File: src/rtl/core_pkg.sv
// ============================================================================
// Module      : core_pkg
// Description : Shared encodings for the 16-bit pipelined core (ALU ops,
//               forwarding selects, flag bit positions).
// Revision    : 1.0 - initial release
// ============================================================================
`default_nettype none

package core_pkg;

    localparam logic [2:0] ALU_ADD   = 3'b000;
    localparam logic [2:0] ALU_SUB   = 3'b001;
    localparam logic [2:0] ALU_AND   = 3'b010;
    localparam logic [2:0] ALU_OR    = 3'b011;
    localparam logic [2:0] ALU_XOR   = 3'b100;
    localparam logic [2:0] ALU_SLL   = 3'b101;
    localparam logic [2:0] ALU_SRL   = 3'b110;
    localparam logic [2:0] ALU_PASSB = 3'b111;

    // 2'b11 is unused and falls back to the ID/EXE value
    localparam logic [1:0] FWD_E  = 2'b00;
    localparam logic [1:0] FWD_WB = 2'b01;
    localparam logic [1:0] FWD_M  = 2'b10;

    localparam int FLAG_C = 0;
    localparam int FLAG_Z = 1;
    localparam int FLAG_N = 2;

endpackage

`default_nettype wire

File: src/rtl/alu.sv
// ============================================================================
// Module      : alu
// Description : Combinational WIDTH-bit ALU producing result and N/Z/C flags.
// Revision    : 1.0 - initial release
// ============================================================================
`default_nettype none

module alu
    import core_pkg::*;
#(
    parameter int WIDTH = 16
) (
    input  logic [WIDTH-1:0] srcA,
    input  logic [WIDTH-1:0] srcB,
    input  logic [2:0]       aluControl,
    output logic [WIDTH-1:0] result,
    output logic             N,
    output logic             Z,
    output logic             C
);

    logic [WIDTH:0] w_sum;

    always_comb begin
        w_sum  = '0;
        result = '0;
        C      = 1'b0;
        case (aluControl)
            ALU_ADD: begin
                w_sum  = {1'b0, srcA} + {1'b0, srcB};
                result = w_sum[WIDTH-1:0];
                C      = w_sum[WIDTH];
            end
            ALU_SUB: begin
                // carry is the no-borrow sense, set when srcA >= srcB unsigned
                result = srcA - srcB;
                C      = (srcA >= srcB);
            end
            ALU_AND:   result = srcA & srcB;
            ALU_OR:    result = srcA | srcB;
            ALU_XOR:   result = srcA ^ srcB;
            ALU_SLL:   result = srcA << srcB[3:0];
            ALU_SRL:   result = srcA >> srcB[3:0];
            ALU_PASSB: result = srcB;
            default:   result = '0;
        endcase
    end

    assign Z = (result == '0);
    assign N = result[WIDTH-1];

endmodule

`default_nettype wire

File: src/rtl/execute_stage.sv
// ============================================================================
// Module      : execute_stage
// Description : Execute stage: operand forwarding, ALU, branch/jump resolution
//               and the EXE/MEM pipeline register.
// Revision    : 1.0 - initial release
// ============================================================================
`default_nettype none

module execute_stage
    import core_pkg::*;
#(
    parameter int WIDTH = 16,
    parameter int RW    = 4
) (
    input  logic             clk,
    input  logic             rst,
    input  logic [WIDTH-1:0] RD1E,
    input  logic [WIDTH-1:0] RD2E,
    input  logic [WIDTH-1:0] immExtE,
    input  logic [WIDTH-1:0] PCE,
    input  logic [WIDTH-1:0] PCPlus2E,
    input  logic [RW-1:0]    RdE,
    input  logic             regWriteE,
    input  logic             memWriteE,
    input  logic             jumpE,
    input  logic             branchE,
    input  logic             aluSrcE,
    input  logic [2:0]       aluControlE,
    input  logic [1:0]       resultSrcE,
    input  logic [1:0]       forwardAE,
    input  logic [1:0]       forwardBE,
    input  logic [WIDTH-1:0] resultWB,
    input  logic             stallM,
    input  logic             flushM,
    output logic             PCSrcE,
    output logic [WIDTH-1:0] PCTargetE,
    output logic [WIDTH-1:0] ALUResultM,
    output logic [WIDTH-1:0] WriteDataM,
    output logic [WIDTH-1:0] PCPlus2M,
    output logic [RW-1:0]    RdM,
    output logic             regWriteM,
    output logic             memWriteM,
    output logic [1:0]       resultSrcM,
    output logic [2:0]       flagsM
);

    logic [WIDTH-1:0] w_srca;
    logic [WIDTH-1:0] w_fwdb;
    logic [WIDTH-1:0] w_srcb;
    logic [WIDTH-1:0] w_result;
    logic             w_n;
    logic             w_z;
    logic             w_c;
    logic [2:0]       w_flags;

    // Unknown or reserved selects fall to the ID/EXE value
    always_comb begin
        case (forwardAE)
            FWD_WB:  w_srca = resultWB;
            FWD_M:   w_srca = ALUResultM;
            default: w_srca = RD1E;
        endcase
        case (forwardBE)
            FWD_WB:  w_fwdb = resultWB;
            FWD_M:   w_fwdb = ALUResultM;
            default: w_fwdb = RD2E;
        endcase
    end

    assign w_srcb = aluSrcE ? immExtE : w_fwdb;

    alu #(
        .WIDTH (WIDTH)
    ) u_alu (
        .srcA       (w_srca),
        .srcB       (w_srcb),
        .aluControl (aluControlE),
        .result     (w_result),
        .N          (w_n),
        .Z          (w_z),
        .C          (w_c)
    );

    always_comb begin
        w_flags         = 3'b000;
        w_flags[FLAG_N] = w_n;
        w_flags[FLAG_Z] = w_z;
        w_flags[FLAG_C] = w_c;
    end

    // Targets are absolute, so no adder is needed on the redirect path
    assign PCSrcE    = jumpE | (branchE & w_z);
    assign PCTargetE = PCE;

    always_ff @(posedge clk or negedge rst) begin
        if (!rst) begin
            ALUResultM <= '0;
            WriteDataM <= '0;
            PCPlus2M   <= '0;
            RdM        <= '0;
            regWriteM  <= 1'b0;
            memWriteM  <= 1'b0;
            resultSrcM <= 2'b00;
            flagsM     <= 3'b000;
        end else if (flushM) begin
            // Bubble keeps the last architectural flags
            ALUResultM <= '0;
            WriteDataM <= '0;
            PCPlus2M   <= '0;
            RdM        <= '0;
            regWriteM  <= 1'b0;
            memWriteM  <= 1'b0;
            resultSrcM <= 2'b00;
        end else if (!stallM) begin
            ALUResultM <= w_result;
            WriteDataM <= w_fwdb;
            PCPlus2M   <= PCPlus2E;
            RdM        <= RdE;
            regWriteM  <= regWriteE;
            memWriteM  <= memWriteE;
            resultSrcM <= resultSrcE;
            if (regWriteE | branchE) begin
                flagsM <= w_flags;
            end
        end
    end

endmodule

`default_nettype wire
File: config.mk
export PLATFORM = asap7
export DESIGN_NAME = execute_stage
export DESIGN_NICKNAME = d
export VERILOG_FILES = /design/src/rtl/core_pkg.sv /design/src/rtl/alu.sv /design/src/rtl/execute_stage.sv
export SDC_FILE = /design/constraint.sdc
export NUM_CORES = 1
export LEC_CHECK = 0
export BUFFER_PORTS_ARGS = -buffer_cell BUFx2_ASAP7_75t_R
export CORE_MARGIN = 2
export CORE_UTILIZATION = 59
export CORNER = BC
export DETAILED_ROUTE_END_ITERATION = 8
export PLACE_DENSITY = 0.85
export SLEW_MARGIN = 20
export SYNTH_ARGS = -nofsm -noshare
export SYNTH_HDL_FRONTEND = slang
export SYNTH_SLANG_ARGS = --single-unit
File: constraint.sdc
# times in ps, capacitances in fF
create_clock -name clk -period 560 [get_ports clk]
set_input_delay 84 -clock clk [delete_from_list [all_inputs] [get_ports clk]]
set_output_delay 84 -clock clk [all_outputs]
set_load 1 [all_outputs]
==> results.txt, run 1 <==
----------------------------------------------------
[Layout]
  Antenna cell count ... 0
  Finished layout cell area ... 153.8 um2
  Proportion of layout cells with a drive suffix above 1 ... between 40 and 50%
  Count of fill cells added during filler insertion ... approximately 1200
  Area added between synthesis and finish ... 11.06%
  Net count of the finished layout ... between 1500 and 2000

[Power and ir drop]
  IR drop worst, VDD ... about 0.0019 V
  Lkg Pwr ... about 93 nW
  Sum of internal, switching and leakage power ... about 800 uW
  PD cells ... approximately 5200 nW/um2

[Floorplan]
  Number of primary I/O pins ... 194
  Area of the core ... between 200 and 250 um2
  Vertical extent of the die ... about 19 um
  Number of placement rows ... between 50 and 60
  Die extent in x ... 19.32 um
  Overall die area ... approximately 370 um2
  Starting utilization of the core area ... roughly three fifths

[Placement]
  Final Wtd Congestion ... around 0.7
  Cell Area, Placed ... 151.9 um2
  Port Buffers ... ~160
  Detailed-placement wirelength estimate ... roughly 3300 um

[GRT]
  Residual overflow from global routing ... 0
  Largest net degree at the start of global routing ... 60
  Global-route wire length before repair ... between 6000 and 7000 um
  Vias in the first global route ... roughly 11000
  Total Routing Usage GR ... 12.69%

[Timing]
  Setup-failing EPs final ... 0
  Setup repair after global routing missed its margin ... no
  Peak Freq ... 1809 MHz
  Headroom to the max-slew limit ... approximately 35%
  Setup clock skew after layout ... approximately 4.0 ps
  Final Max Slew Viols ... 0
  Count of final hold-check violations ... 0
  Share of the clock period used by the worst path after layout ... 98.72%
  Time the final worst path needs with I/O delays and setup ... between 500 and 600 ps
  Transition time of the tightest slew-check pin ... 209.4 ps
  Worst slack on hold paths ... between 40 and 50 ps
  Setup total negative slack ... 0 ps

[Route]
  Average routed wire per standard cell ... approximately 2.7 um
  Drt first-iter violations ... around 500
  Number of search-and-repair iterations in the first detailed-routing pass ... 4
  Average via count per standard cell ... around 8.6
  Antenna Violating Nets Remaining ... 0
  Detailed-route DRC error count ... 0
  Total via count after detailed routing ... around 13000
  Routed Wire Length ... 4140 um

[Yosys]
  Post-synth cell types ... 53
  Largest family of logic cells by synthesized area ... compound AO/OA/AOI/OAI gates
  Share of synthesized cell area in and, or, nand and nor gates ... 31.91%
  Area share of xor/xnor cells in the synthesized design ... under 10%
  Most repeated cell in the gate-level netlist after synthesis ... AND2x2
  Post-synthesis instance area ... roughly 140 um2
  Async SR Flop Fraction ... between 90% and 100%
  Commonest cells in the synthesized netlist ... AND2x2 (141), AO21x1 (113), INVx1 (101)
  Cells after Synth ... 1221
  Compound-cell area share of the yosys netlist ... a little over a third
  Synthesis Warnings ... 1
  Yosys top cell area share ... between 10% and 20%
  Post-synthesis register bit count ... 59
  Ys flop type ... DFFASRHQNx1
  Share of synthesized area occupied by flip-flops and latches ... between 10% and 20%
  Library cell with the largest summed area after synthesis ... DFFASRHQNx1
  Adder and majority cell fraction of the synthesized area ... around 3.8%
  Top area cells in the synthesized netlist ... DFFASRHQNx1 (16%), AND2x2 (8.9%), AO21x1 (7.1%)
  Synthesized area per cell ... 0.1134 um2

[Clocking]
  Number of buffers added to fix hold violations after cts ... 0
  Insertion delay of the later-clocked pin in the worst-skew pair ... approximately 50 ps
  Count of H-tree levels built during CTS ... 3
  Clock-pin slew reported for the worst setup and hold paths after clock tree synthesis ... around 19 ps
  Number of clock sinks ... 59
  Clock Root Buffer ... BUFx4
  CTS tree ... done
  Maximum count of clock buffers along a single path ... 2
  Number of buffers created by CTS ... 9

[Hold path]
  Worst hold path stage count ... 1
  Worst Hold Class ... flop to flop
  Startpoint of the lowest-slack hold path ... ALUResultM[9]$_DFFE_PN0P_
  Worst Hold End ... ALUResultM[9]$_DFFE_PN0P_

[Worst setup path]
  Biggest fanout along the worst timing path ... 30
  Critical-path cell list ... BUFx2, BUFx3, OR2x2, OAI21x1, AO32x1, NOR2x1, XNOR2x2, OR4x1, OR3x1, AND4x1, XNOR2x2, AOI221x1, AND5x2, AO31x2, BUFx2
  Crit path max-delay cell type ... XNOR2x2
  Cell family with most CP delay ... simple AND/OR/NAND/NOR gates
  Setup Crit Path Kind ... primary input to output port
  Worst reg2reg endpoint ... flagsM[1]$_DFFE_PN0P_
  Largest incremental delay on the critical path ... a little under 40 ps
  Critical Path RT ... between 400 and 500 ps
  Setup crit end kind ... output port
  WP data arrival ... about 470 ps
  Total buffers and inverters traversed by the critical path ... 3
  Startpoint of the worst-slack reg-to-reg timing path ... ALUResultM[1]$_DFFE_PN0P_
  Internal reg-to-reg setup slack ... around 170 ps
  Nature of the critical path startpoint ... primary input
  Reg2Reg Depth ... 14

[Outcome]
  Run status ... complete, no violations

[Flow run]
  Maxcap violations ... 0

----------------------------------------------------
-- registers in the layout, summed over array words and instances, names as in the netlist --
| name | cells |
|---|---|
| ALUResultM | 16 |
| PCPlus2M | 16 |
| RdM | 4 |
| WriteDataM | 16 |
| flagsM | 3 |
| memWriteM | 1 |
| regWriteM | 1 |
| resultSrcM | 2 |
-- stage by stage --
| stage | utilization, % | setup WS (ps) | std cells |
|---|---|---|---|
| after detailed placement | 65.99 | 7.602 | 1494 |
| final | 66.81 | 7.184 | 1510 |
| after global placement | 65.99 | 16.09 | 1494 |
| after floorplan | - | 22.84 | 1279 |
| after CTS | 66.80 | 7.833 | 1510 |
| after global routing | 66.81 | 2.165 | 1510 |
-- kinds of logic after synthesis --
group,count (synthesis)
fa+ha+maj,39
buf+inv,203
other cells,1
simple gates,486
flops,59
xor+xnor,26
compound gates,407
-- how the worst max path moves through the flow --
stage                       startpoint     end  cells after the start
after CTS                 forwardBE[1]  PCSrcE                     17
after global routing      forwardBE[1]  PCSrcE                     17
after detailed placement  forwardBE[1]  PCSrcE                     17
final                     forwardBE[1]  PCSrcE                     15
after global placement    forwardBE[1]  PCSrcE                     17
after floorplan           forwardBE[0]  PCSrcE                     17
-- metal layers --
layer	vias to the layer above	track usage, %	routed length [um]
M5	8	3.968	251
M6	2	0.01648	1
M4	231	3.764	677
M1	4642	-	-
M3	1341	26.43	2016
M7	-	0	0
M2	6775	27.37	1193
-- layout make-up --
| cell class | instances | area, um2 | share of cell area, % |
|---|---|---|---|
| Timing Repair Buffer | 200 | 15.44 | 10.04 |
| Multi-Input combinational cell | 958 | 103.5 | 67.31 |
| Tap cell | 112 | 3.266 | 2.123 |
| Sequential cell | 59 | 22.37 | 14.54 |
| Tie cell | 59 | 2.581 | 1.678 |
| Clock buffer | 10 | 1.094 | 0.7109 |
| Inverter | 106 | 4.768 | 3.100 |
| Clock inverter | 6 | 0.7727 | 0.5024 |
-- where the power goes --
group          internal [mW]  switching (mW)  leakage [nW]
combinational          0.250           0.290          85.1
clock                 0.0542          0.0738          1.27
sequential             0.121         0.00635          6.33
-- worst register-to-register path: stages, from the launching register on --
cell	delay (ps)
DFFASRHQNx1	45
INVx1	16
AND2x2	21
OA33x2	35
AND2x4	20
INVx2	12
BUFx6f	22
AND3x1	46
AO21x1	17
OA221x2	18
AND4x1	26
AND4x1	23
AND5x1	34
AND5x2	27
AO32x2	21
-- what timing repair did --
item,in CTS,in global routing
hold endpoints to repair,0,0
setup endpoints to repair,0,1
setup buffers,0,0
gates resized for setup,0,1
-- layout by cell type (no fill, tap or decap), drive strengths merged, types with 17 or more instances in the layout --
cell type / n
OA211: 56
NOR2: 51
DFFASRHQN: 59
AO32: 24
OR3: 60
AND2: 143
TIEHI: 59
OR2: 30
MAJ: 37
OA21: 57
AO21: 114
AOI21: 28
BUF: 210
INV: 111
OAI21: 27
NAND2: 98
AND4: 17
XNOR2: 20
AOI211: 20
AND3: 60
No activity file was read; power rests on OpenSTA's default activity.
==> run 2: changes to the inputs <==
==> constraint.sdc (replaced) <==
# times in ps, capacitances in fF
create_clock -name clk -period 560 [get_ports clk]
set_input_delay 112 -clock clk [delete_from_list [all_inputs] [get_ports clk]]
set_output_delay 112 -clock clk [all_outputs]
set_load 1 [all_outputs]
==> run 2 against run 1 <==
Effect of this change: the flow now finishes with violations (negative setup slack); clock-buffer cell count up 2; maximum frequency is 2.2% lower; sequential power is essentially flat; largest cell class unchanged.
==> results.txt, run 2 (synthesized netlist as in run 1, its figures left out) <==
----------------------------------------------------
[Worst setup path]
  Nature of the critical path startpoint ... primary input
  Cell family with most CP delay ... compound AO/OA/AOI/OAI gates
  Setup crit end kind ... output port
  Total buffers and inverters traversed by the critical path ... 4 (+1)
  Startpoint of the worst-slack reg-to-reg timing path ... ALUResultM[0]$_DFFE_PN0P_
  Worst reg2reg endpoint ... flagsM[1]$_DFFE_PN0P_
  Crit path max-delay cell type ... AND5x2
  Critical-path cell list ... BUFx2, INVx3, AND2x4, AO32x2, OR3x1, FAx1, OA31x2, OA31x2, OAI21x1, AOI21x1, BUFx3, OA221x2, AND3x4, AND3x1, AND5x2, AO31x2, BUFx3
  Setup Crit Path Kind ... primary input to output port
  Largest incremental delay on the critical path ... 31 ps (-8 ps)
  Launching instance or port of the critical path ... aluSrcE
  WP data arrival ... 453 ps (-15 ps)
  Critical Path RT ... 448 ps (-28 ps)
  Reg2Reg Depth ... 15 (+1)
  Biggest fanout along the worst timing path ... 4 (-87%)
  Internal reg-to-reg setup slack ... 167 ps (+2 ps)

[Layout]
  Largest registers ranked by flip-flop count ... ALUResultM (16), PCPlus2M (16), WriteDataM (16)
  Top library cells by usage in the layout, fill and taps aside ... BUFx3 (237), BUFx2 (155), AND2x2 (135), AO21x1 (110), INVx1 (100)
  Net count of the finished layout ... 1746 (+15%)
  Count of fill cells added during filler insertion ... 905 (-26%)
  Non-Filler Instances ... 1743 (+15%)
  Proportion of layout cells with a drive suffix above 1 ... 53.03% (+9.2 points)
  Area added between synthesis and finish ... 28.33%
  Commonest non-fill, non-tap cell in the layout ... BUFx3
  Antenna cell count ... 0 (unchanged)
  Finished layout cell area ... 177.7 um2 (+16%)

[Timing]
  Headroom to the max-slew limit ... 24.17% (-10 points)
  Transition time of the tightest slew-check pin ... 242.6 ps (+33.20 ps)
  Setup total negative slack ... -5.426 ps (-5.426 ps)
  Setup-failing EPs final ... 1 (+1)
  Time the final worst path needs with I/O delays and setup ... 565.4 ps (+12.61 ps)
  Peak Freq ... 1769 MHz (-2.2%)
  Setup clock skew after layout ... 4.539 ps (+0.5639 ps)
  Share of the clock period used by the worst path after layout ... 101.0% (+2.3 points)
  Count of final hold-check violations ... 0 (unchanged)
  Final Max Slew Viols ... 0 (unchanged)
  Final setup margin ... -5.426 ps (-12.61 ps)

[Hold path]
  Worst Hold End ... flagsM[1]$_DFFE_PN0P_
  Startpoint of the lowest-slack hold path ... flagsM[1]$_DFFE_PN0P_
  Worst hold path stage count ... 2 (+1)
  Worst Hold Class ... flop to flop

[Placement]
  Cell Area, Placed ... 171.8 um2 (+13%)
  Detailed-placement wirelength estimate ... 3705 um (+11%)
  Port Buffers ... 161 (unchanged)
  Final Wtd Congestion ... 0.6808 (-1.3%)
  Post-Place Cells ... 1704 (+14%)

[Clocking]
  Clock-pin slew reported for the worst setup and hold paths after clock tree synthesis ... 19 ps (about the same)
  Number of clock sinks ... 59 (unchanged)
  Insertion delay of the later-clocked pin in the worst-skew pair ... 49 ps (about the same)
  Count of H-tree levels built during CTS ... 3 (unchanged)
  Number of buffers created by CTS ... 9 (unchanged)
  Maximum count of clock buffers along a single path ... 2 (unchanged)
  Clock Root Buffer ... BUFx4
  CTS tree ... done

[Floorplan]
  Number of primary I/O pins ... 194 (unchanged)
  Vertical extent of the die ... 19.32 um (unchanged)
  Number of placement rows ... 56 (unchanged)
  Die extent in x ... 19.32 um (unchanged)
  Area of the core ... 230.2 um2 (unchanged)
  Overall die area ... 373.3 um2 (unchanged)
  Starting utilization of the core area ... 60.15% (unchanged)

[GRT]
  Largest net degree at the start of global routing ... 60 (unchanged)
  Total Routing Usage GR ... 15.30% (+2.6 points)
  Vias in the first global route ... 12980 (+16%)
  Global-route wire length before repair ... 7226 um (+19%)
  Residual overflow from global routing ... 0 (unchanged)

[Route]
  Detailed-route DRC error count ... 0 (unchanged)
  Number of search-and-repair iterations in the first detailed-routing pass ... 6 (+2)
  Drt first-iter violations ... 501 (-2.0%)
  Average via count per standard cell ... 8.782 (+2.0%)
  Average routed wire per standard cell ... 3.051 um (+11%)
  Routed Wire Length ... 5318 um (+28%)
  Total via count after detailed routing ... 15310 (+18%)
  Antenna Violating Nets Remaining ... 0 (unchanged)

[Power and ir drop]
  Fraction of power spent switching nets ... 43.16% (-3.4 points)
  Combinational fraction of design power ... 71.3% (+3.4 points)
  Power Internal ... 549.0 uW (+29%)
  Lkg Pwr ... 114.6 nW (+24%)
  IR drop worst, VDD ... 0.002049 V (+8.5%)
  PD cells ... 5436 nW/um2 (+5.0%)
  Part of the power in the clock network ... 15.4% (-0.7 points)
  Net Sw Power ... 417.0 uW (+13%)
  Sequential cell fraction of total power ... 13.3% (-2.7 points)

[Flow run]
  Maxcap violations ... 0 (unchanged)

[Outcome]
  Violated checks ... negative setup slack
  Run status ... finished, violations left

----------------------------------------------------
## run 2: cell count changes in the layout (fill, tap and decap cells not counted), moves of 4 or more
| cell | before | now |
|---|---|---|
| BUFx2 | 161 | 155 |
| BUFx4f | 0 | 6 |
| INVx4 | 1 | 6 |
| BUFx6f | 5 | 30 |
| BUFx3 | 34 | 237 |
| AND2x2 | 141 | 135 |
| BUFx12f | 0 | 4 |
| AND2x4 | 2 | 8 |
## run 2: tightest hold or removal path: cells and delay by family, from the launching register on
kind,cells,cell delay (ps)
compound gates,1,16
buf+inv,1,7
flops,1,39
## run 2: worst max-delay path by stage
stage               slack (ps)  cells after the start      to
CTS                        0.4                     17  PCSrcE
finish                      -5                     17  PCSrcE
global placement            -7                     17  PCSrcE
floorplan                 0.03                     17  PCSrcE
global route                -4                     17  PCSrcE
detailed placement         -10                     16  PCSrcE
## run 2: cell type report
type / instances / area (um2) / area share [%]
clock buffer: 12 / 1.560 / 0.8778
clock inverter: 4 / 0.3645 / 0.2051
inverter: 106 / 4.841 / 2.724
multi-input combinational: 958 / 104.5 / 58.82
sequential: 59 / 22.37 / 12.58
tap: 112 / 3.266 / 1.838
tie: 59 / 2.581 / 1.452
timing repair buffer: 432 / 38.16 / 21.47
timing repair inverter: 1 / 0.05832 / 0.03281
## run 2: layer usage
metal / track usage [%] / vias up / wire length, um
M1: - / 5107 / -
M2: 30.95 / 7705 / 1318
M3: 32.66 / 2070 / 2604
M4: 4.574 / 403 / 953
M5: 5.622 / 18 / 418
M6: 0.2636 / 4 / 11
M7: 0.3370 / - / 11
## run 2: power groups by stage
stage | logic (mW) | registers [mW] | clock network (mW)
final | 0.689 | 0.129 | 0.149
after detailed placement | 0.645 | 0.131 | 0
after global placement | 0.636 | 0.130 | 0
after CTS | 0.653 | 0.128 | 0.146
after global routing | 0.700 | 0.129 | 0.151
after floorplan | 0.452 | 0.129 | 0
## run 2: stage by stage
| stage | worst slack [ps] | power [mW] | hold WS (ps) | utilization [%] |
|---|---|---|---|---|
| 6_report | -5.426 | 0.9661 | 48.52 | 77.19 |
| 5_1_grt | -4.374 | 0.9808 | 49.57 | 77.19 |
| 4_1_cts | 0.4211 | 0.9275 | 48.66 | 75.99 |
| 3_5_place_dp | -9.580 | 0.7752 | 48.33 | 74.63 |
| 3_3_place_gp | -7.159 | 0.7662 | 48.03 | 74.63 |
| 2_1_floorplan | 0.03048 | 0.5810 | 44.48 | - |
## run 2: repair_timing
item | 4_1_cts | 5_1_grt
pin swaps | 16 | 39
hold buffers | 0 | 0
cloned | 2 | 2
setup endpoints to repair | 1 | 1
resized for setup | 20 | 35
setup buffers | 8 | 11
